`src/rtl/avalon_st_arbiter_if.sv`:
```
// Avalon-ST arbiter bus: N_CH source ports merged onto one sink port.
// Signal names keep the arbiter's point of view (_i into the arbiter, _o out of it).
//   src_data_i    N_CH*WIDTH  source data, source k at [k*WIDTH +: WIDTH]
//   src_valid_i   N_CH        per-source valid
//   src_sop_i     N_CH        per-source start-of-packet
//   src_eop_i     N_CH        per-source end-of-packet
//   src_ready_o   N_CH        per-source ready (at most one high)
//   snk_data_o    WIDTH       registered sink data
//   snk_valid_o   1           registered sink valid
//   snk_sop_o     1           registered sink start-of-packet
//   snk_eop_o     1           registered sink end-of-packet
//   snk_channel_o CH_W        source index of the beat on snk_data_o
//   snk_ready_i   1           sink ready, ready latency 0
//   busy_o        1           arbiter holds a packet lock
// Modports: slave = the arbiter, master = the sources/sink environment.
interface avalon_st_arbiter_if #(
   parameter int unsigned N_CH  = 4,
   parameter int unsigned WIDTH = 32
);
   localparam int unsigned CH_W = $clog2(N_CH);

   logic [N_CH*WIDTH-1:0] src_data_i;
   logic [N_CH-1:0]       src_valid_i;
   logic [N_CH-1:0]       src_sop_i;
   logic [N_CH-1:0]       src_eop_i;
   logic [N_CH-1:0]       src_ready_o;
   logic [WIDTH-1:0]      snk_data_o;
   logic                  snk_valid_o;
   logic                  snk_sop_o;
   logic                  snk_eop_o;
   logic [CH_W-1:0]       snk_channel_o;
   logic                  snk_ready_i;
   logic                  busy_o;

   modport slave (
      input  src_data_i, src_valid_i, src_sop_i, src_eop_i, snk_ready_i,
      output src_ready_o, snk_data_o, snk_valid_o, snk_sop_o, snk_eop_o, snk_channel_o, busy_o
   );

   modport master (
      output src_data_i, src_valid_i, src_sop_i, src_eop_i, snk_ready_i,
      input  src_ready_o, snk_data_o, snk_valid_o, snk_sop_o, snk_eop_o, snk_channel_o, busy_o
   );
endinterface

```
`src/rtl/avalon_st_arbiter.sv`:
```
// Round-robin, packet-locked Avalon-ST arbiter. One source at a time is granted
// from its first accepted beat through its eop beat; accepted beats go through a
// single output register that also records the source index.
// Ports:
//   clk_i  rising-edge clock
//   rst_i  asynchronous, active-low reset
//   bus    avalon_st_arbiter_if.slave (sources in, sink out, busy)
module avalon_st_arbiter #(
   parameter int unsigned N_CH  = 4,
   parameter int unsigned WIDTH = 32
) (
   input logic                 clk_i,
   input logic                 rst_i,
   avalon_st_arbiter_if.slave  bus
);
   localparam int unsigned CH_W = $clog2(N_CH);

   typedef enum logic [0:0] {StIdle, StLocked} state_e;

   state_e           state_q;
   logic [CH_W-1:0]  grant_q;
   logic [CH_W-1:0]  last_q;
   logic [WIDTH-1:0] data_q;
   logic             valid_q;
   logic             sop_q;
   logic             eop_q;
   logic [CH_W-1:0]  channel_q;

   logic [CH_W-1:0]  next_win;
   logic [CH_W-1:0]  idx;
   logic             found;
   logic             out_free;
   logic             accept;
   logic [WIDTH-1:0] gnt_data;
   logic [N_CH-1:0]  ready;

   // First valid source scanning upward from last_q + 1, wrapping at N_CH.
   always_comb begin
      next_win = '0;
      idx      = '0;
      found    = 1'b0;
      for (int unsigned i = 1; i <= N_CH; i++) begin
         idx = CH_W'((32'(last_q) + i) % N_CH);
         if (!found && bus.src_valid_i[idx]) begin
            found    = 1'b1;
            next_win = idx;
         end
      end
   end

   // Output register can take a beat when empty or draining this cycle.
   assign out_free = !valid_q || bus.snk_ready_i;
   assign gnt_data = bus.src_data_i[32'(grant_q)*WIDTH +: WIDTH];
   assign accept   = (state_q == StLocked) && bus.src_valid_i[grant_q] && out_free;

   always_comb begin
      ready = '0;
      if (state_q == StLocked) begin
         ready[grant_q] = out_free;
      end
   end

   always_ff @(posedge clk_i or negedge rst_i) begin
      if (!rst_i) begin
         state_q   <= StIdle;
         grant_q   <= '0;
         last_q    <= CH_W'(N_CH - 1);
         data_q    <= '0;
         valid_q   <= 1'b0;
         sop_q     <= 1'b0;
         eop_q     <= 1'b0;
         channel_q <= '0;
      end else begin
         unique case (state_q)
            StIdle: begin
               if (found) begin
                  grant_q <= next_win;
                  last_q  <= next_win;
                  state_q <= StLocked;
               end
            end
            StLocked: begin
               if (accept && bus.src_eop_i[grant_q]) begin
                  state_q <= StIdle;
               end
            end
            default: state_q <= StIdle;
         endcase

         if (accept) begin
            data_q    <= gnt_data;
            sop_q     <= bus.src_sop_i[grant_q];
            eop_q     <= bus.src_eop_i[grant_q];
            channel_q <= grant_q;
            valid_q   <= 1'b1;
         end else if (valid_q && bus.snk_ready_i) begin
            valid_q <= 1'b0;
         end
      end
   end

   assign bus.src_ready_o   = ready;
   assign bus.snk_data_o    = data_q;
   assign bus.snk_valid_o   = valid_q;
   assign bus.snk_sop_o     = sop_q;
   assign bus.snk_eop_o     = eop_q;
   assign bus.snk_channel_o = channel_q;
   assign bus.busy_o        = (state_q == StLocked);
endmodule

```
`src/flat_wrapper.sv`:
```
// flat-port wrapper written by rule: the top's interface ports become plain ports
module avalon_st_arbiter_flat 
#(
   parameter int unsigned N_CH  = 4,
   parameter int unsigned WIDTH = 32
)
  (clk_i, rst_i, bus_src_data_i, bus_src_valid_i, bus_src_sop_i, bus_src_eop_i, bus_snk_ready_i, bus_src_ready_o, bus_snk_data_o, bus_snk_valid_o, bus_snk_sop_o, bus_snk_eop_o, bus_snk_channel_o, bus_busy_o);
  avalon_st_arbiter_if #(.N_CH(N_CH), .WIDTH(WIDTH)) bus_i ();
  input logic clk_i;
  input logic rst_i;
  input wire logic [$bits(bus_i.src_data_i)-1:0] bus_src_data_i;
  input wire logic [$bits(bus_i.src_valid_i)-1:0] bus_src_valid_i;
  input wire logic [$bits(bus_i.src_sop_i)-1:0] bus_src_sop_i;
  input wire logic [$bits(bus_i.src_eop_i)-1:0] bus_src_eop_i;
  input wire logic [$bits(bus_i.snk_ready_i)-1:0] bus_snk_ready_i;
  output wire logic [$bits(bus_i.src_ready_o)-1:0] bus_src_ready_o;
  output wire logic [$bits(bus_i.snk_data_o)-1:0] bus_snk_data_o;
  output wire logic [$bits(bus_i.snk_valid_o)-1:0] bus_snk_valid_o;
  output wire logic [$bits(bus_i.snk_sop_o)-1:0] bus_snk_sop_o;
  output wire logic [$bits(bus_i.snk_eop_o)-1:0] bus_snk_eop_o;
  output wire logic [$bits(bus_i.snk_channel_o)-1:0] bus_snk_channel_o;
  output wire logic [$bits(bus_i.busy_o)-1:0] bus_busy_o;
  assign bus_i.src_data_i = bus_src_data_i;
  assign bus_i.src_valid_i = bus_src_valid_i;
  assign bus_i.src_sop_i = bus_src_sop_i;
  assign bus_i.src_eop_i = bus_src_eop_i;
  assign bus_i.snk_ready_i = bus_snk_ready_i;
  assign bus_src_ready_o = bus_i.src_ready_o;
  assign bus_snk_data_o = bus_i.snk_data_o;
  assign bus_snk_valid_o = bus_i.snk_valid_o;
  assign bus_snk_sop_o = bus_i.snk_sop_o;
  assign bus_snk_eop_o = bus_i.snk_eop_o;
  assign bus_snk_channel_o = bus_i.snk_channel_o;
  assign bus_busy_o = bus_i.busy_o;
  avalon_st_arbiter #(.N_CH(N_CH), .WIDTH(WIDTH)) u_core (.clk_i(clk_i), .rst_i(rst_i), .bus(bus_i));
endmodule
```
`config.mk`:
```
export PLATFORM = ihp-sg13g2
export DESIGN_NAME = avalon_st_arbiter_flat
export DESIGN_NICKNAME = d
export VERILOG_FILES = /design/src/rtl/avalon_st_arbiter_if.sv /design/src/rtl/avalon_st_arbiter.sv /design/src/flat_wrapper.sv
export SDC_FILE = /design/constraint.sdc
export NUM_CORES = 1
export LEC_CHECK = 0
export BUFFER_PORTS_ARGS = -buffer_cell sg13g2_buf_4
export CAP_MARGIN = 20
export CORE_MARGIN = 22
export CORE_UTILIZATION = 40
export CTS_CLUSTER_SIZE = 5
export DETAILED_ROUTE_END_ITERATION = 10
export PLACE_DENSITY_LB_ADDON = 0.15
export SLEW_MARGIN = 5
export SYNTH_ARGS = -nofsm -noshare
export SYNTH_HDL_FRONTEND = slang
export SYNTH_SLANG_ARGS = --single-unit
```
`constraint.sdc`:
```
create_clock -name clk_i -period 2.2 [get_ports clk_i]
set_clock_uncertainty 0.15 [all_clocks]
set_input_delay 0.11 -clock clk_i [delete_from_list [all_inputs] [get_ports clk_i]]
set_output_delay 0.11 -clock clk_i [all_outputs]
set_load 0.02 [all_outputs]
```
`ihp-sg13g2_excerpts/config.mk`:
```
# Some lines of ihp-sg13g2/config.mk
# The design's config.mk overrides what is set with ?=.
export DONT_USE_CELLS += \
sg13g2_lgcp_1 \
sg13g2_sighold \
sg13g2_slgcp_1 \
sg13g2_dfrbp_2
export IO_PLACER_V ?= Metal2
export IO_PLACER_H ?= Metal3
export CORE_MARGIN ?= 17.5
export PLACE_DENSITY ?= 0.65
export MIN_ROUTING_LAYER    ?= Metal2
export MAX_ROUTING_LAYER    ?= Metal5
```
`ihp-sg13g2_excerpts/tech.lef`:
```
# Some lines of ihp-sg13g2/lef/sg13g2_tech.lef
LAYER Metal2
  TYPE ROUTING ;
  DIRECTION VERTICAL ;
  PITCH 0.48 ;
  WIDTH 0.20 ;
END Metal2
LAYER Metal3
  TYPE ROUTING ;
  DIRECTION HORIZONTAL ;
  PITCH 0.42 ;
  WIDTH 0.20 ;
END Metal3
LAYER Metal4
  TYPE ROUTING ;
  DIRECTION VERTICAL ;
  PITCH 0.48 ;
  WIDTH 0.20 ;
END Metal4
LAYER Metal5
  TYPE ROUTING ;
  DIRECTION HORIZONTAL ;
  PITCH 0.42 ;
  WIDTH 0.20 ;
END Metal5
# Some lines of ihp-sg13g2/lef/sg13g2_stdcell.lef
SITE CoreSite
  CLASS CORE ;
  SIZE 0.48 BY 3.78 ;
END CoreSite
```
`ihp-sg13g2_excerpts/setRC.tcl`:
```
# Some lines of ihp-sg13g2/setRC.tcl
# Resistance in kohm and capacitance in pF, per um of wire. Final timing uses extracted values instead.
set_layer_rc -layer Metal2 -resistance 2.53519E-03 -capacitance 1.69121E-04
set_layer_rc -layer Metal3 -resistance 1.54329E-03 -capacitance 1.82832E-04
set_layer_rc -layer Metal4 -resistance 6.31424E-04 -capacitance 1.66454E-04
set_layer_rc -layer Metal5 -resistance 6.84051E-04 -capacitance 8.57431E-05
set_wire_rc -signal -resistance 2.07259E-03 -capacitance 1.73072E-04
set_wire_rc -clock -resistance 2.48603E-03 -capacitance 1.44812E-04
```
`ihp-sg13g2_excerpts/cells.lib`:
```
/* An excerpt, not the whole library; the values are those that the flow read. Cells: for some kinds
   of gate, the type with the most instances after synthesis of the first run. Some cells of the
   worst setup path after layout of the first run are included. Some of that path's arcs have their
   delay table, with only the index points near the path's slews and loads. The other tables are
   samples, cut to their first index points. Everything else is left out. */
/* ihp-sg13g2/lib/sg13g2_stdcell_typ_1p20V_25C.lib */
library (sg13g2_stdcell_typ_1p20V_25C) {
  delay_model : table_lookup;
  capacitive_load_unit (1,pf);
  leakage_power_unit : "1pW";
  time_unit : "1ns";
  voltage_unit : "1V";
  nom_temperature : 25;
  nom_voltage : 1.2;
  operating_conditions (sg13g2_stdcell_typ_1p20V_25C) {
    process : 1;
    temperature : 25;
    voltage : 1.2;
  }
  lu_table_template (TIMING_DELAY_7x7ds1) {
    variable_1 : input_net_transition;
    variable_2 : total_output_net_capacitance;
  }
  power_lut_template (passive_POWER_7x1ds1) {
    variable_1 : input_transition_time;
  }
  cell (sg13g2_buf_2) {
    area : 9.072;
    pin (X) {
      direction : "output";
      function : "A";
      timing () {
        related_pin : "A";
        timing_sense : positive_unate;
        timing_type : combinational;
        cell_rise (TIMING_DELAY_7x7ds1) {
          index_1 ("0.0186, 0.0966, 0.174, 0.3294");
          index_2 ("0.0468, 0.078, 0.1296");
          values ( \
            "0.126202, 0.169967, 0.241918", \
            "0.164723, 0.20844, 0.280341", \
            "0.190429, 0.234213, 0.306203", \
            "0.229717, 0.272788, 0.344359" \
          );
        }
      }
    }
    pin (A) {
      direction : "input";
      capacitance : 0.00261926;
      rise_capacitance : 0.002663;
      fall_capacitance : 0.00257552;
    }
  }
  cell (sg13g2_buf_4) {
    area : 14.5152;
    pin (X) {
      direction : "output";
      function : "A";
      timing () {
        related_pin : "A";
        timing_sense : positive_unate;
        timing_type : combinational;
        cell_rise (TIMING_DELAY_7x7ds1) {
          index_1 ("0.0186, 0.0966, 0.174");
          index_2 ("0.001, 0.0936");
          values ( \
            "0.0708627, 0.146472", \
            "0.112562, 0.189354", \
            "0.142069, 0.221334" \
          );
        }
      }
    }
    pin (A) {
      direction : "input";
      capacitance : 0.00370215;
      rise_capacitance : 0.0038592;
      fall_capacitance : 0.00354511;
    }
  }
  cell (sg13g2_buf_8) {
    area : 23.5872;
    cell_leakage_power : 692.69;
    pin (X) {
      direction : "output";
      function : "A";
    }
    pin (A) {
      direction : "input";
      capacitance : 0.00856578;
      rise_capacitance : 0.00870885;
      fall_capacitance : 0.00842272;
    }
  }
  cell (sg13g2_dfrbpq_1) {
    area : 48.9888;
    cell_leakage_power : 510.516;
    pin (Q) {
      direction : "output";
      function : "IQ";
      timing () {
        related_pin : "CLK";
        timing_sense : non_unate;
        timing_type : rising_edge;
        cell_rise (TIMING_DELAY_7x7ds1) {
          index_1 ("0.0186, 0.0966, 0.174");
          index_2 ("0.039, 0.0648, 0.108");
          values ( \
            "0.264872, 0.336742, 0.456284", \
            "0.303134, 0.374646, 0.494267", \
            "0.328671, 0.400172, 0.519756" \
          );
        }
      }
    }
    pin (CLK) {
      direction : "input";
      capacitance : 0.00276968;
      rise_capacitance : 0.00296935;
      fall_capacitance : 0.00253673;
      internal_power () {
        rise_power (passive_POWER_7x1ds1) {
          index_1 ("0.0186, 0.0966");
          values ( \
            "0.0110468, 0.0106605" \
          );
        }
      }
    }
    pin (D) {
      direction : "input";
      capacitance : 0.00141962;
      rise_capacitance : 0.00140953;
      fall_capacitance : 0.00142972;
    }
    pin (RESET_B) {
      direction : "input";
      capacitance : 0.00508666;
      rise_capacitance : 0.00509659;
      fall_capacitance : 0.00507838;
    }
    ff (IQ,IQN) {
      clear : "RESET_B'";
      clocked_on : "CLK";
      next_state : "D";
    }
  }
  cell (sg13g2_inv_1) {
    area : 5.4432;
    pin (Y) {
      direction : "output";
      function : "!(A)";
      timing () {
        related_pin : "A";
        timing_sense : negative_unate;
        timing_type : combinational;
        cell_fall (TIMING_DELAY_7x7ds1) {
          index_1 ("0.0966, 0.174, 0.3294");
          index_2 ("0.001, 0.0234, 0.039");
          values ( \
            "0.0396842, 0.11785, 0.155482", \
            "0.0504068, 0.151895, 0.196172", \
            "0.0639681, 0.20284, 0.259958" \
          );
        }
      }
    }
    pin (A) {
      direction : "input";
      capacitance : 0.00286745;
      rise_capacitance : 0.0029192;
      fall_capacitance : 0.00281571;
    }
  }
  cell (sg13g2_mux4_1) {
    area : 38.1024;
    cell_leakage_power : 464.975;
    pin (X) {
      direction : "output";
      function : "(A0*(!S0*!S1))+(A1*(S0*!S1))+(A2*(!S0*S1))+(A3*(S0*S1))";
    }
    pin (A0) {
      direction : "input";
      capacitance : 0.0027824;
      rise_capacitance : 0.00282588;
      fall_capacitance : 0.00273892;
    }
    pin (A1) {
      direction : "input";
      capacitance : 0.00275974;
      rise_capacitance : 0.00280055;
      fall_capacitance : 0.00271894;
    }
    pin (A2) {
      direction : "input";
      capacitance : 0.00278105;
      rise_capacitance : 0.0028228;
      fall_capacitance : 0.0027393;
    }
    pin (A3) {
      direction : "input";
      capacitance : 0.00284281;
      rise_capacitance : 0.00288339;
      fall_capacitance : 0.00280222;
    }
    pin (S0) {
      direction : "input";
      capacitance : 0.00824878;
      rise_capacitance : 0.00983066;
      fall_capacitance : 0.0066669;
    }
    pin (S1) {
      direction : "input";
      capacitance : 0.00501805;
      rise_capacitance : 0.0050733;
      fall_capacitance : 0.0049628;
    }
  }
  cell (sg13g2_nor3_1) {
    area : 9.072;
    pin (Y) {
      direction : "output";
      function : "!(A+B+C)";
      timing () {
        related_pin : "B";
        timing_sense : negative_unate;
        timing_type : combinational;
        cell_rise (TIMING_DELAY_7x7ds1) {
          index_1 ("0.0186, 0.0966, 0.174");
          index_2 ("0.001, 0.0234");
          values ( \
            "0.0713288, 0.270165", \
            "0.0964829, 0.298894", \
            "0.112423, 0.325133" \
          );
        }
      }
    }
    pin (A) {
      direction : "input";
      capacitance : 0.00301098;
      rise_capacitance : 0.00297013;
      fall_capacitance : 0.00305182;
    }
    pin (B) {
      direction : "input";
      capacitance : 0.00302226;
      rise_capacitance : 0.00301265;
      fall_capacitance : 0.00303188;
    }
    pin (C) {
      direction : "input";
      capacitance : 0.00289876;
      rise_capacitance : 0.00297618;
      fall_capacitance : 0.00282134;
    }
  }
}
```
After elaboration in Yosys (flattened, before gate mapping):

Index checks and enable logic that the tools add are counted.

* flip-flop bits (word level): 42
* latch bits: 0
* memory bits (writable): 0
* ROM bits: 0
* output and inout bits: 42
* logic and storage cells: 66
* memories: 0

* add/subtract/negate cells: 4
* multipliers: 0
* divide/modulo/power cells: 0
* order comparisons: 6
* eq/ne operators: 0
* shifts and indexed selects: 1
* multiplexer cells: 30
* bitwise operators: 2
* reductions and logical operators: 15

Operators with widths (number)
* 128-bit by 8-bit indexed part select with 32-bit output: 1
* 1-bit two-way mux: 16
* 2-bit by 3-bit less-than comparator with 1-bit output (second input constant): 5
* 1-bit binary-select mux with 2-bit select: 7
* 1-bit logical AND: 8
* 2-bit two-way mux: 4
* 2-bit by 1-bit adder with 2-bit output (second input constant): 2
* 2-bit adder (second input constant): 2
* 4-bit AND: 1
* 1-bit zero test: 4
* 4-bit two-way mux: 1
* 1-bit demux with 2-bit select: 1
* 2-bit by 1-bit >= comparator with 1-bit output (second input constant): 1
* 1-bit one-hot mux with 2 select lines: 1
* 2-bit AND reduction: 1
* 2-bit nonzero test: 1
* 1-bit logical OR: 1
* 1-bit inverter: 1

Longest topological paths before layout:

Gate-level depths: netlist of the first run.

* depth in word-level cells: 15
* mapped depth: 7
* gate-level depth less buffers: 4

Worst setup path before layout of the first run:

No wires, ideal clock.

* kind: register to register
* from: register u_core.grant_q[0]
* to: register u_core.data_q[6], in the netlist u_core.bus.snk_data_o[6]
* setup time: 122 ps
* arrival: 848 ps
* data required time: 1928 ps
* path slack: 1080 ps
* cell stages (with the launch flop): 6
* path buffers: 2
* period minus slack after synthesis: 1120 ps
* path through: dfrbpq_1 > mux4_1 > nand3_1 > buf_4 > buf_4 > mux2_1

* cells in the longest elaborated chain, start to end: 4
* elaborated cells on any way between the ends: 5
* classes of those cells: shift (1); mux (2); reduce/logical (2)

RTL lines
* start, declared: RTL line avalon_st_arbiter.sv:21 `logic [CH_W-1:0] grant_q;`
* start signal, assigned: RTL line avalon_st_arbiter.sv:77 `grant_q <= next_win;`
* branches (longest 4 deep; another with 128-bit by 8-bit indexed part select with 32-bit output)
* end signal, assigned: RTL line avalon_st_arbiter.sv:91 `data_q <= gnt_data;`
* end, declared: RTL line avalon_st_arbiter.sv:23 `logic [WIDTH-1:0] data_q;`

Parallel ways; which one is timed is not known. The select of a mux whose other input is x is not followed.
A chain may end at the register's enable or synchronous reset.

Worst setup path in the final report of the first run:

* from: register u_core.grant_q[1]
* to: output port bus_src_ready_o[2]

* cells in the longest elaborated chain, start to end: 6
* elaborated cells on any way between the ends: 7
* classes of those cells: order compare (2); mux (3); bitwise (1); reduce/logical (1)

RTL lines
* 2-bit by 3-bit less-than comparator with 1-bit output (not written as such) / 2-bit by 1-bit >= comparator with 1-bit output (equally long branches): RTL line avalon_st_arbiter.sv:59 `ready[grant_q] = out_free;`
* 1-bit logical AND (not written as such): RTL line avalon_st_arbiter.sv:59
* 1-bit two-way mux (not written as such): RTL line avalon_st_arbiter.sv:59
* 1-bit demux with 2-bit select *: RTL line avalon_st_arbiter.sv:59
* 4-bit AND (no line) *
* 4-bit two-way mux *: RTL line avalon_st_arbiter.sv:58 `if (state_q == StLocked) begin`
* end, declared: RTL line flat_wrapper.sv:16 `output wire logic [$bits(bus_i.src_ready_o)-1:0] bus_src_ready_o;`

Every way passes the cells marked *; elsewhere a longest branch is shown, timed or not.

The excerpt's cells in the synthesized netlist of the first run:

Instances and area
* dfrbpq_1: number 42, area of all instances 2057.5 um^2
* mux4_1: number 35, area of all instances 1333.6 um^2
* buf_8: number 6, area of all instances 141.5 um^2
* buf_2: number 5, area of all instances 45.4 um^2
* inv_1: number 5, area of all instances 27.2 um^2
* buf_4: number 2, area of all instances 29.0 um^2
* nor3_1: number 2, area of all instances 18.1 um^2
* types not in the excerpt (17): number 80, area of all instances 1057.6 um^2
* all cells: number 177, area of all instances 4710.0 um^2

Worst setup path after layout of the first run, arc by arc:

Extracted parasitics: loads include the wires, and delays are computed at the effective capacitance, not at the whole load.

* kind: register to output
* clock arrival at the launching flip-flop: 0.2260 ns

Arc by arc
* dfrbpq_1: arc CLK->Q, edges rise->rise, input wire delay 0.0000 ns, slew at the input 0.0457 ns, output load 0.0674 pF, cell delay 0.3566 ns, arrival at the output 0.5826 ns
* buf_2: arc A->X, edges rise->rise, input wire delay 0.0004 ns, slew at the input 0.2762 ns, output load 0.0653 pF, cell delay 0.2407 ns, arrival at the output 0.8237 ns
* buf_2: arc A->X, edges rise->rise, input wire delay 0.0022 ns, slew at the input 0.1404 ns, output load 0.0817 pF, cell delay 0.2271 ns, arrival at the output 1.0530 ns
* inv_1: arc A->Y, edges rise->fall, input wire delay 0.0019 ns, slew at the input 0.1724 ns, output load 0.0224 pF, cell delay 0.1464 ns, arrival at the output 1.2013 ns
* nor3_1: arc B->Y, edges fall->rise, input wire delay 0.0003 ns, slew at the input 0.1173 ns, output load 0.0051 pF, cell delay 0.1381 ns, arrival at the output 1.3396 ns
* buf_4: arc A->X, edges rise->rise, input wire delay 0.0000 ns, slew at the input 0.1081 ns, output load 0.0294 pF, cell delay 0.1403 ns, arrival at the output 1.4800 ns

* arrival: 1.4807 ns
* data required time: 1.9400 ns
* path slack: 0.4593 ns

==> out/qor.txt, run 1 <==
top cells by count, synth: dfrbpq_1, mux4_1, mux2_1
Hold Path Class: primary input to flop
Layout Nets: 527
Power, Total: 0.004442 W
clock sinks: 42
Slew @ Worst Pin: 0.3985 ns
post-synthesis compound-gate area fraction: 3.733%
hold endpoint: u_core.bus.snk_channel_o[0]
HP Start: bus_src_valid_i[3]
initial drt markers: 96
count leader, synth: dfrbpq_1
XOR/XNOR Fraction of Synth Area: 0%
filler cell count: 538
fraction of layout cells with a size suffix above 1: 50.77%
antenna-violating nets left: 0
RSZ-0062 raised after global routing: no
GR Util All Layers: 8.059%
crit start category: flop
sequential area share after synthesis: 43.68%
final setup violation count: 0
max-cap violations: 0
Final Core Density: 65.98%
total global routing overflow: 0
area grow syn2layout: 60.13%
Max FO, Critical Path: 8
core area: 11430 um2
Slew Limit Headroom: 84.11%
FF-to-FF setup slack: 0.64 ns
initial antenna violation count: 0
Fmax: 574.5 MHz
DRC: 0
number of I/O pins: 185
Routed WL: 13.87 mm
ys flop type: dfrbpq_1
Leak: 318.3 nW
die height: 152.5 um
Netlist cell types: 24
Clock transition at path regs: 0.05 ns
row cnt: 28
post-DP HPWL: 12.30 mm
final slew viol count: 0
VDD IR max: 4600 uV
Hold Path Depth: 4
clk buf depth: 2
Mapped Cells: 177
crit path kind: flop to primary output
cell taking the most area after synthesis: dfrbpq_1
largest family of logic cells by synthesized area: multiplexers
syn nets: 320
Yosys top cell area share: 43.68%
DRT Pass-1 Iters: 4
Die X: 152.5 um
Critical R2R Launch: u_core.grant_q[1]
Via density: 5.737
Worst Path Arrival: 1.48 ns
Clk Latency, worst-skew pair: 0.23 ns
TritonCTS buffer count: 9
Power Density: 588.9 nW/um2
multiplexer share of the synthesized area: 41.41%
n_taps: 0
first-pass GRT wire length: 20.02 mm
H-tree Lvls: 3
Final TNS setup: 0 ns
Final Hold Vio Count: 0
Mean Syn Cell Area: 26.61 um2
Ant. Diodes: 0
Post-Syn Area: 4710 um2
min Tclk post-route: 1.741 ns
initial core utilization: 41.21%
worst path required time: 1.94 ns
Worst Setup End Kind: primary output
Final GP Congestion: 0.6220
simple-gate share of the synthesized area: 5.701%
Period Utilization, post-route: 79.12%
via count: 2226
die area: 23260 um2
FF-to-FF End: u_core.bus.snk_data_o[24]
Reg2Reg Depth: 4
Seq cells post-synth: 42
Root Driver: buf_4
number of global-route vias before repair: 2504
Hold WS: 0.05452 ns
max-fanout violation count: 0
CTS tree: built
I/O Buffers: 184
drt wl/cell: 35.75 um
largest net degree at the start of global routing: 9
YS warnings: 1
cells taking the most area after synthesis: dfrbpq_1, mux4_1, mux2_1
status: finished, final reports clean
## what timing repair did
| item | in CTS | in global routing |
|---|---|---|
| setup buffers | 0 | 0 |
| hold buffers | 3 | 0 |
| endpoints found under the setup margin | 0 | 0 |
| endpoints found under the hold margin | 5 | 0 |
| gates resized for setup | 0 | 0 |
## worst max-delay path: stages, from the launching register on
cell      delay, ns
dfrbpq_1       0.36
buf_2          0.24
buf_2          0.23
inv_1          0.15
nor3_1         0.14
buf_4          0.14
## cells by family (layout without fill, tap and decap cells)
family | Yosys count | count (layout)
multiplexers | 69 | 69
AND/OR/NAND/NOR | 29 | 29
AO/OA/AOI/OAI | 17 | 17
buffers and inverters | 20 | 231
flip-flops | 42 | 42
## worst max path at each step
stage,start,end,slack (ns),cells past startpoint
2_1_floorplan,u_core.grant_q[0],u_core.bus.snk_data_o[6],1.08,5
3_5_place_dp,u_core.grant_q[1],u_core.bus.snk_data_o[22],0.63,4
3_3_place_gp,u_core.grant_q[1],u_core.bus.snk_data_o[22],0.63,4
4_1_cts,u_core.grant_q[1],bus_src_ready_o[2],0.42,5
5_1_grt,u_core.grant_q[1],bus_src_ready_o[2],0.33,5
6_report,u_core.grant_q[1],bus_src_ready_o[2],0.46,5
## registers in the layout, summed over array words and instances (netlist names)
| register | count |
|---|---|
| u_core.bus.snk_eop_o | 1 |
| u_core.bus.snk_channel_o | 2 |
| u_core.bus.snk_valid_o | 1 |
| u_core.last_q | 2 |
| u_core.bus.snk_sop_o | 1 |
| u_core.bus.busy_o | 1 |
| u_core.grant_q | 2 |
| u_core.bus.snk_data_o | 32 |
## routing by layer
metal | up-vias | GRT usage (%) | wire (um)
Metal4 | 0 | 0 | 122
Metal3 | 22 | 11.85 | 5827
Metal1 | 1184 | - | -
Metal2 | 1020 | 21.59 | 7921
Metal5 | - | 0 | 0
## stage by stage
step / std cells / instance area (um2) / setup WS [ns]
6_report: 388 / 7542 / 0.4593
5_1_grt: 388 / 7542 / 0.3301
4_1_cts: 388 / 7542 / 0.4217
3_5_place_dp: 370 / 7330 / 0.6290
3_3_place_gp: 370 / 7330 / 0.6309
2_1_floorplan: 177 / 4710 / 1.080
## cell type report
cell class | instances | area, um2 | share of cell area [%]
multi-input cells | 115 | 2395 | 31.75
clock buffers | 9 | 130.6 | 1.732
inverters | 5 | 27.22 | 0.3608
repair buffers | 211 | 2899 | 38.44
flip-flops and latches | 42 | 2058 | 27.28
clock inverters | 6 | 32.66 | 0.4330
## cell usage in the layout, fill, tap and decap left out, types with 5 or more instances in the layout
cell      Yosys  final
buf_1         2     21
nand2_1       5      5
buf_4         2    193
inv_1         5     11
mux2_1       34     34
and2_1        6      6
dfrbpq_1     42     42
o21ai_1       5      5
mux4_1       35     35
## power breakdown
| part | internal, W | switching [W] |
|---|---|---|
| clock network | 0.000159 | 0.000183 |
| logic | 0.00147 | 0.000863 |
| registers | 0.00159 | 0.000182 |
(Power assumes the default switching activity.)
==> run 2: changes to the inputs <==
==> constraint.sdc (replaced) <==
create_clock -name clk_i -period 1.5 [get_ports clk_i]
set_clock_uncertainty 0.15 [all_clocks]
set_input_delay 0.075 -clock clk_i [delete_from_list [all_inputs] [get_ports clk_i]]
set_output_delay 0.075 -clock clk_i [all_outputs]
set_load 0.02 [all_outputs]
==> out/qor.txt, run 2 (synthesized netlist as in run 1, its figures left out) <==
Root Driver: buf_4 (unchanged)
CTS tree: built (unchanged)
DRT Pass-1 Iters: 4 (unchanged)
antenna-violating nets left: 0 (unchanged)
Critical R2R Launch: u_core.grant_q[0] (was u_core.grant_q[1])
core area: 11430 um2 (unchanged)
Period Utilization, post-route: 91.50%
max-fanout violation count: 0 (unchanged)
post-cts gate resize count: 0 (unchanged)
setup slack after placement: 0.1863 ns (was 0.6290 ns)
Routed WL: 13.95 mm (was 13.87 mm)
die height: 152.5 um (unchanged)
I/O Buffers: 184 (unchanged)
RSZ-0062 raised after global routing: no (unchanged)
Ant. Diodes: 0 (unchanged)
max-cap violations: 0 (unchanged)
worst-path cell chain: buf_4, buf_2, inv_1, nor3_1, buf_4 (was buf_2, buf_2, inv_1, nor3_1, buf_4)
area grow syn2layout: 60.86% (was 60.13%)
post-DP HPWL: 12.34 mm (was 12.30 mm)
crit path kind: flop to primary output (unchanged)
final setup violation count: 0 (unchanged)
Setup crit end: bus_src_ready_o[2] (unchanged)
FF-to-FF End: u_core.bus.snk_data_o[0] (was u_core.bus.snk_data_o[24])
status: finished, final reports clean (unchanged)
Worst Path Arrival: 1.15 ns (was 1.48 ns)
initial drt markers: 91 (was 96)
Reg2Reg Depth: 4 (unchanged)
crit start category: flop (unchanged)
H-tree Lvls: 3 (unchanged)
Die X: 152.5 um (unchanged)
Via density: 5.650 (was 5.737)
VDD IR max: 10040 uV (was 4600 uV)
Power Density: 862.8 nW/um2 (was 588.9 nW/um2)
number of global-route vias before repair: 2556 (was 2504)
largest net degree at the start of global routing: 9 (unchanged)
Max stage delay cell, worst path: dfrbpq_1 (unchanged)
row cnt: 28 (unchanged)
Final Hold Vio Count: 0 (unchanged)
Layout Nets: 528 (was 527)
final slew viol count: 0 (unchanged)
FF-to-FF setup slack: 0.16 ns (was 0.64 ns)
most frequent cells in the layout: buf_4, dfrbpq_1, mux4_1, mux2_1, buf_1 (unchanged)
postcts setup bufs: 0 (unchanged)
Buffers & Inverters on Critical Path: 4 (unchanged)
CP max stage delay: 0.19 ns (was 0.36 ns)
initial core utilization: 41.21% (unchanged)
Clk Latency, worst-skew pair: 0.23 ns (about the same)
Clock transition at path regs: 0.04 ns (was 0.05 ns)
clock sinks: 42 (unchanged)
GR Util All Layers: 8.140% (was 8.059%)
Max FO, Critical Path: 8 (unchanged)
DRC: 0 (unchanged)
via count: 2198 (was 2226)
Most Frequent Cell on Critical Path: buf_4 (was buf_2)
die area: 23260 um2 (unchanged)
number of stages on the worst setup path: 5 (unchanged)
clk buf depth: 2 (unchanged)
Slew Limit Headroom: 90.31% (was 84.11%)
Final TNS setup: 0 ns (unchanged)
first-pass GRT wire length: 20.10 mm (was 20.02 mm)
max FFs per register: 32 (unchanged)
TritonCTS buffer count: 9 (unchanged)
worst path required time: 1.27 ns (was 1.94 ns)
initial antenna violation count: 0 (unchanged)
Largest delay share family, worst path: buffers and inverters (unchanged)
total global routing overflow: 0 (unchanged)
drt wl/cell: 35.86 um (was 35.75 um)
n_taps: 0 (unchanged)
number of I/O pins: 185 (unchanged)
Worst Setup End Kind: primary output (unchanged)
Fmax: 728.6 MHz
min Tclk post-route: 1.373 ns
Final Worst Setup Slack: 0.1275 ns (was 0.4593 ns)
fraction of layout cells with a size suffix above 1: 52.19% (was 50.77%)
Hold Path Class: primary input to flop (unchanged)
most common cell after layout, fill and taps aside: buf_4 (unchanged)
CP startpoint: u_core.grant_q[1] (unchanged)
Slew @ Worst Pin: 0.2430 ns (was 0.3985 ns)
Final GP Congestion: 0.6290 (was 0.6220)
Leak: 316.1 nW (was 318.3 nW)
run 2: repair_timing:
item	4_1_cts	5_1_grt
setup endpoints to repair	0	0
hold buffers	3	0
endpoints found under the hold margin	5	0
run 2: how the worst min path moves through the flow:
stage                                              to                        start  slack [ns]  cells after the start
after CTS                            u_core.last_q[0]           bus_src_valid_i[3]        0.01                      4
after global routing                 u_core.last_q[0]           bus_src_valid_i[3]        0.01                      4
after floorplan                     u_core.bus.busy_o                        rst_i        0.02                      0
after detailed placement         u_core.bus.snk_eop_o         u_core.bus.snk_eop_o        0.13                      2
final                                u_core.last_q[0]           bus_src_valid_i[3]        0.04                      4
after global placement    u_core.bus.snk_channel_o[1]  u_core.bus.snk_channel_o[1]        0.13                      2
run 2: worst reg2reg max path: stages, from the launching register on:
cell	delay [ns]
dfrbpq_1	0.25
buf_1	0.24
buf_1	0.28
mux4_1	0.19
mux2_1	0.12
run 2: metrics by stage:
stage	total power (W)	hold WS, ns	area (um2)	cells	util [%]
floorplan	0.004971	0.02201	4710	177	-
detailed placement	0.006106	0.1293	7365	371	64.43
global placement	0.006068	0.1263	7365	371	64.43
CTS	0.006609	0.01492	7577	389	66.29
finish	0.006538	0.03556	7577	389	66.29
global route	0.006851	0.01462	7577	389	66.29
run 2: report_power, final:
part	internal, W	switching (W)
registers	0.00233	0.000236
logic	0.00219	0.00129
clock network	0.000232	0.000262
run 2: routing by layer:
metal,wire length (um),vias up,track usage (%)
Metal5,0,-,0
Metal4,435,0,0.3143
Metal3,6415,32,13.29
Metal2,7101,984,19.74
Metal1,-,1182,-
run 2: layout make-up:
type | count | area [um2]
clock buffer | 9 | 130.6
clock inverter | 6 | 32.66
fill | 539 | 3854
inverter | 5 | 27.22
multi-input combinational | 115 | 2395
sequential | 42 | 2058
timing repair buffer | 212 | 2934
==> run 3: changes to the inputs <==
--- a/config.mk
+++ b/config.mk
@@ -6,9 +6,9 @@
 export NUM_CORES = 1
 export LEC_CHECK = 0
 export BUFFER_PORTS_ARGS = -buffer_cell sg13g2_buf_4
-export CAP_MARGIN = 20
+export CAP_MARGIN = 25
 export CORE_MARGIN = 22
-export CORE_UTILIZATION = 40
+export CORE_UTILIZATION = 41
 export CTS_CLUSTER_SIZE = 5
 export DETAILED_ROUTE_END_ITERATION = 10
 export PLACE_DENSITY_LB_ADDON = 0.15
==> out/qor.txt, run 3 (synthesized netlist as in run 1, its figures left out) <==
status: finished, final reports clean (unchanged)
setup slack after placement: 0.09340 ns (was 0.1863 ns)
Ant. Diodes: 0 (unchanged)
Leak: 311.7 nW (was 316.1 nW)
antenna-violating nets left: 0 (unchanged)
final slew viol count: 0 (unchanged)
CP startpoint: u_core.grant_q[0] (was u_core.grant_q[1])
Final Worst Setup Slack: 0.1003 ns (was 0.1275 ns)
Hold Path Class: primary input to flop (unchanged)
initial antenna violation count: 0 (unchanged)
crit start category: flop (unchanged)
number of global-route vias before repair: 2379 (was 2556)
Die X: 151.2 um (was 152.5 um)
H-tree Lvls: 3 (unchanged)
final setup violation count: 0 (unchanged)
Slew @ Worst Pin: 0.2499 ns (was 0.2430 ns)
Root Driver: buf_4 (unchanged)
most frequent cells in the layout: buf_4, dfrbpq_1, mux4_1, mux2_1, buf_1 (unchanged)
initial drt markers: 84 (was 91)
Clk Latency, worst-skew pair: 0.23 ns (about the same)
max FFs per register: 32 (unchanged)
crit path kind: flop to flop (was flop to primary output)
Worst Path Arrival: 1.36 ns (was 1.15 ns)
max-fanout violation count: 0 (unchanged)
Metal4 routed wirelength: 74 um (was 435 um)
VDD IR max: 10950 uV (was 10040 uV)
n_taps: 0 (unchanged)
Critical R2R Launch: u_core.grant_q[0] (unchanged)
filler cell count: 518 (was 539)
DRC: 0 (unchanged)
most common cell after layout, fill and taps aside: buf_4 (unchanged)
clk buf depth: 2 (unchanged)
min Tclk post-route: 1.400 ns (was 1.373 ns)
Final GP Congestion: 0.5203 (was 0.6290)
I/O Buffers: 184 (unchanged)
WL Metal2: 8.856 mm (was 7.101 mm)
drt wl/cell: 36.30 um (was 35.86 um)
Routed WL: 14.27 mm (was 13.95 mm)
row cnt: 28 (unchanged)
Via density: 5.542 (was 5.650)
Max FO, Critical Path: 8 (unchanged)
Slew Limit Headroom: 90.03% (was 90.31%)
Final Hold Vio Count: 0 (unchanged)
FF/Latch Area: 2058 um2 (unchanged)
via count: 2178 (was 2198)
RSZ-0062 raised after global routing: no (unchanged)
Power Density: 866.0 nW/um2 (was 862.8 nW/um2)
Metal3 WL post-DR: 5.336 mm (was 6.415 mm)
TritonCTS buffer count: 9 (unchanged)
largest net degree at the start of global routing: 9 (unchanged)
fraction of layout cells with a size suffix above 1: 51.91% (was 52.19%)
DRT Pass-1 Iters: 4 (unchanged)
die area: 22860 um2 (was 23260 um2)
GR Util All Layers: 8.309% (was 8.140%)
area of the multi-input gates: 2395 um2 (unchanged)
Clock transition at path regs: 0.05 ns (was 0.04 ns)
Layout Nets: 532 (was 528)
post-DP HPWL: 12.60 mm (was 12.34 mm)
worst path required time: 1.46 ns (was 1.27 ns)
HP Start: bus_src_data_i[66] (was bus_src_valid_i[3])
max-cap violations: 0 (unchanged)
Final TNS setup: 0 ns (unchanged)
number of I/O pins: 185 (unchanged)
Fmax: 714.5 MHz (was 728.6 MHz)
initial core utilization: 41.58% (was 41.21%)
first-pass GRT wire length: 19.66 mm (was 20.10 mm)
clock sinks: 42 (unchanged)
core area: 11330 um2 (was 11430 um2)
CTS tree: built (unchanged)
die height: 151.2 um (was 152.5 um)
Period Utilization, post-route: 93.31% (was 91.50%)
area grow syn2layout: 61.40% (was 60.86%)
Worst Setup End Kind: flop (was primary output)
total global routing overflow: 0 (unchanged)
postcts setup bufs: 0 (unchanged)
run 3: final cells by class:
cell class | instances | area share, %
Sequential cell | 42 | 27.06
Multi-Input combinational cell | 115 | 31.50
Timing Repair Buffer | 216 | 38.93
Clock inverter | 6 | 0.4296
Clock buffer | 9 | 1.718
Inverter | 5 | 0.3580
run 3: worst max-delay path, stage by stage, from the launching register on:
cell and delay, ns:
dfrbpq_1 0.24, mux4_1 0.23, nand3_1 0.23, buf_1 0.25, mux2_1 0.18
run 3: final timing paths:
path / endpoint / slack (ns) / depth (start not counted)
min in group asynchronous: u_core.bus.snk_data_o[13] / 0.28 / 2
worst min register to register: u_core.bus.snk_eop_o / 0.15 / 2
worst min-delay path: u_core.bus.snk_data_o[2] / 0.05 / 3
worst max register to register: u_core.bus.snk_data_o[31] / 0.10 / 4
max in group asynchronous: u_core.bus.snk_data_o[9] / 0.44 / 4
worst max-delay path: u_core.bus.snk_data_o[31] / 0.10 / 4
run 3: through the flow:
stage                     hold WS [ns]  total power, W  util [%]  area [um2]  std cells
after floorplan                0.02201        0.004971         -        4710        177
after global placement          0.1279        0.006091     65.21        7388        375
after detailed placement        0.1324        0.006143     65.21        7388        375
after CTS                      0.03591        0.006656     67.09        7601        393
after global routing           0.03013        0.006907     67.10        7602        393
final                          0.05010        0.006584     67.10        7602        393
run 3: routing by layer:
layer,share of wire [%],vias to the layer above,GRT usage (%)
Metal3,37,16,11.26
Metal2,62,968,23.52
Metal4,0.52,0,0
Metal5,0,-,0
Metal1,-,1194,-
run 3: what timing repair did:
item,in CTS,in global routing
hold buffers,3,0
hold endpoints to repair,6,0
resized for setup,0,1
endpoints found under the setup margin,0,1
run 3: report_power, final:
part | total (W) | internal (W) | switching (W)
Combinational | 0.00352 | 0.00220 | 0.00132
Clock | 0.000494 | 0.000233 | 0.000261
Sequential | 0.00257 | 0.00233 | 0.000248
Total | 0.00658 | 0.00476 | 0.00183
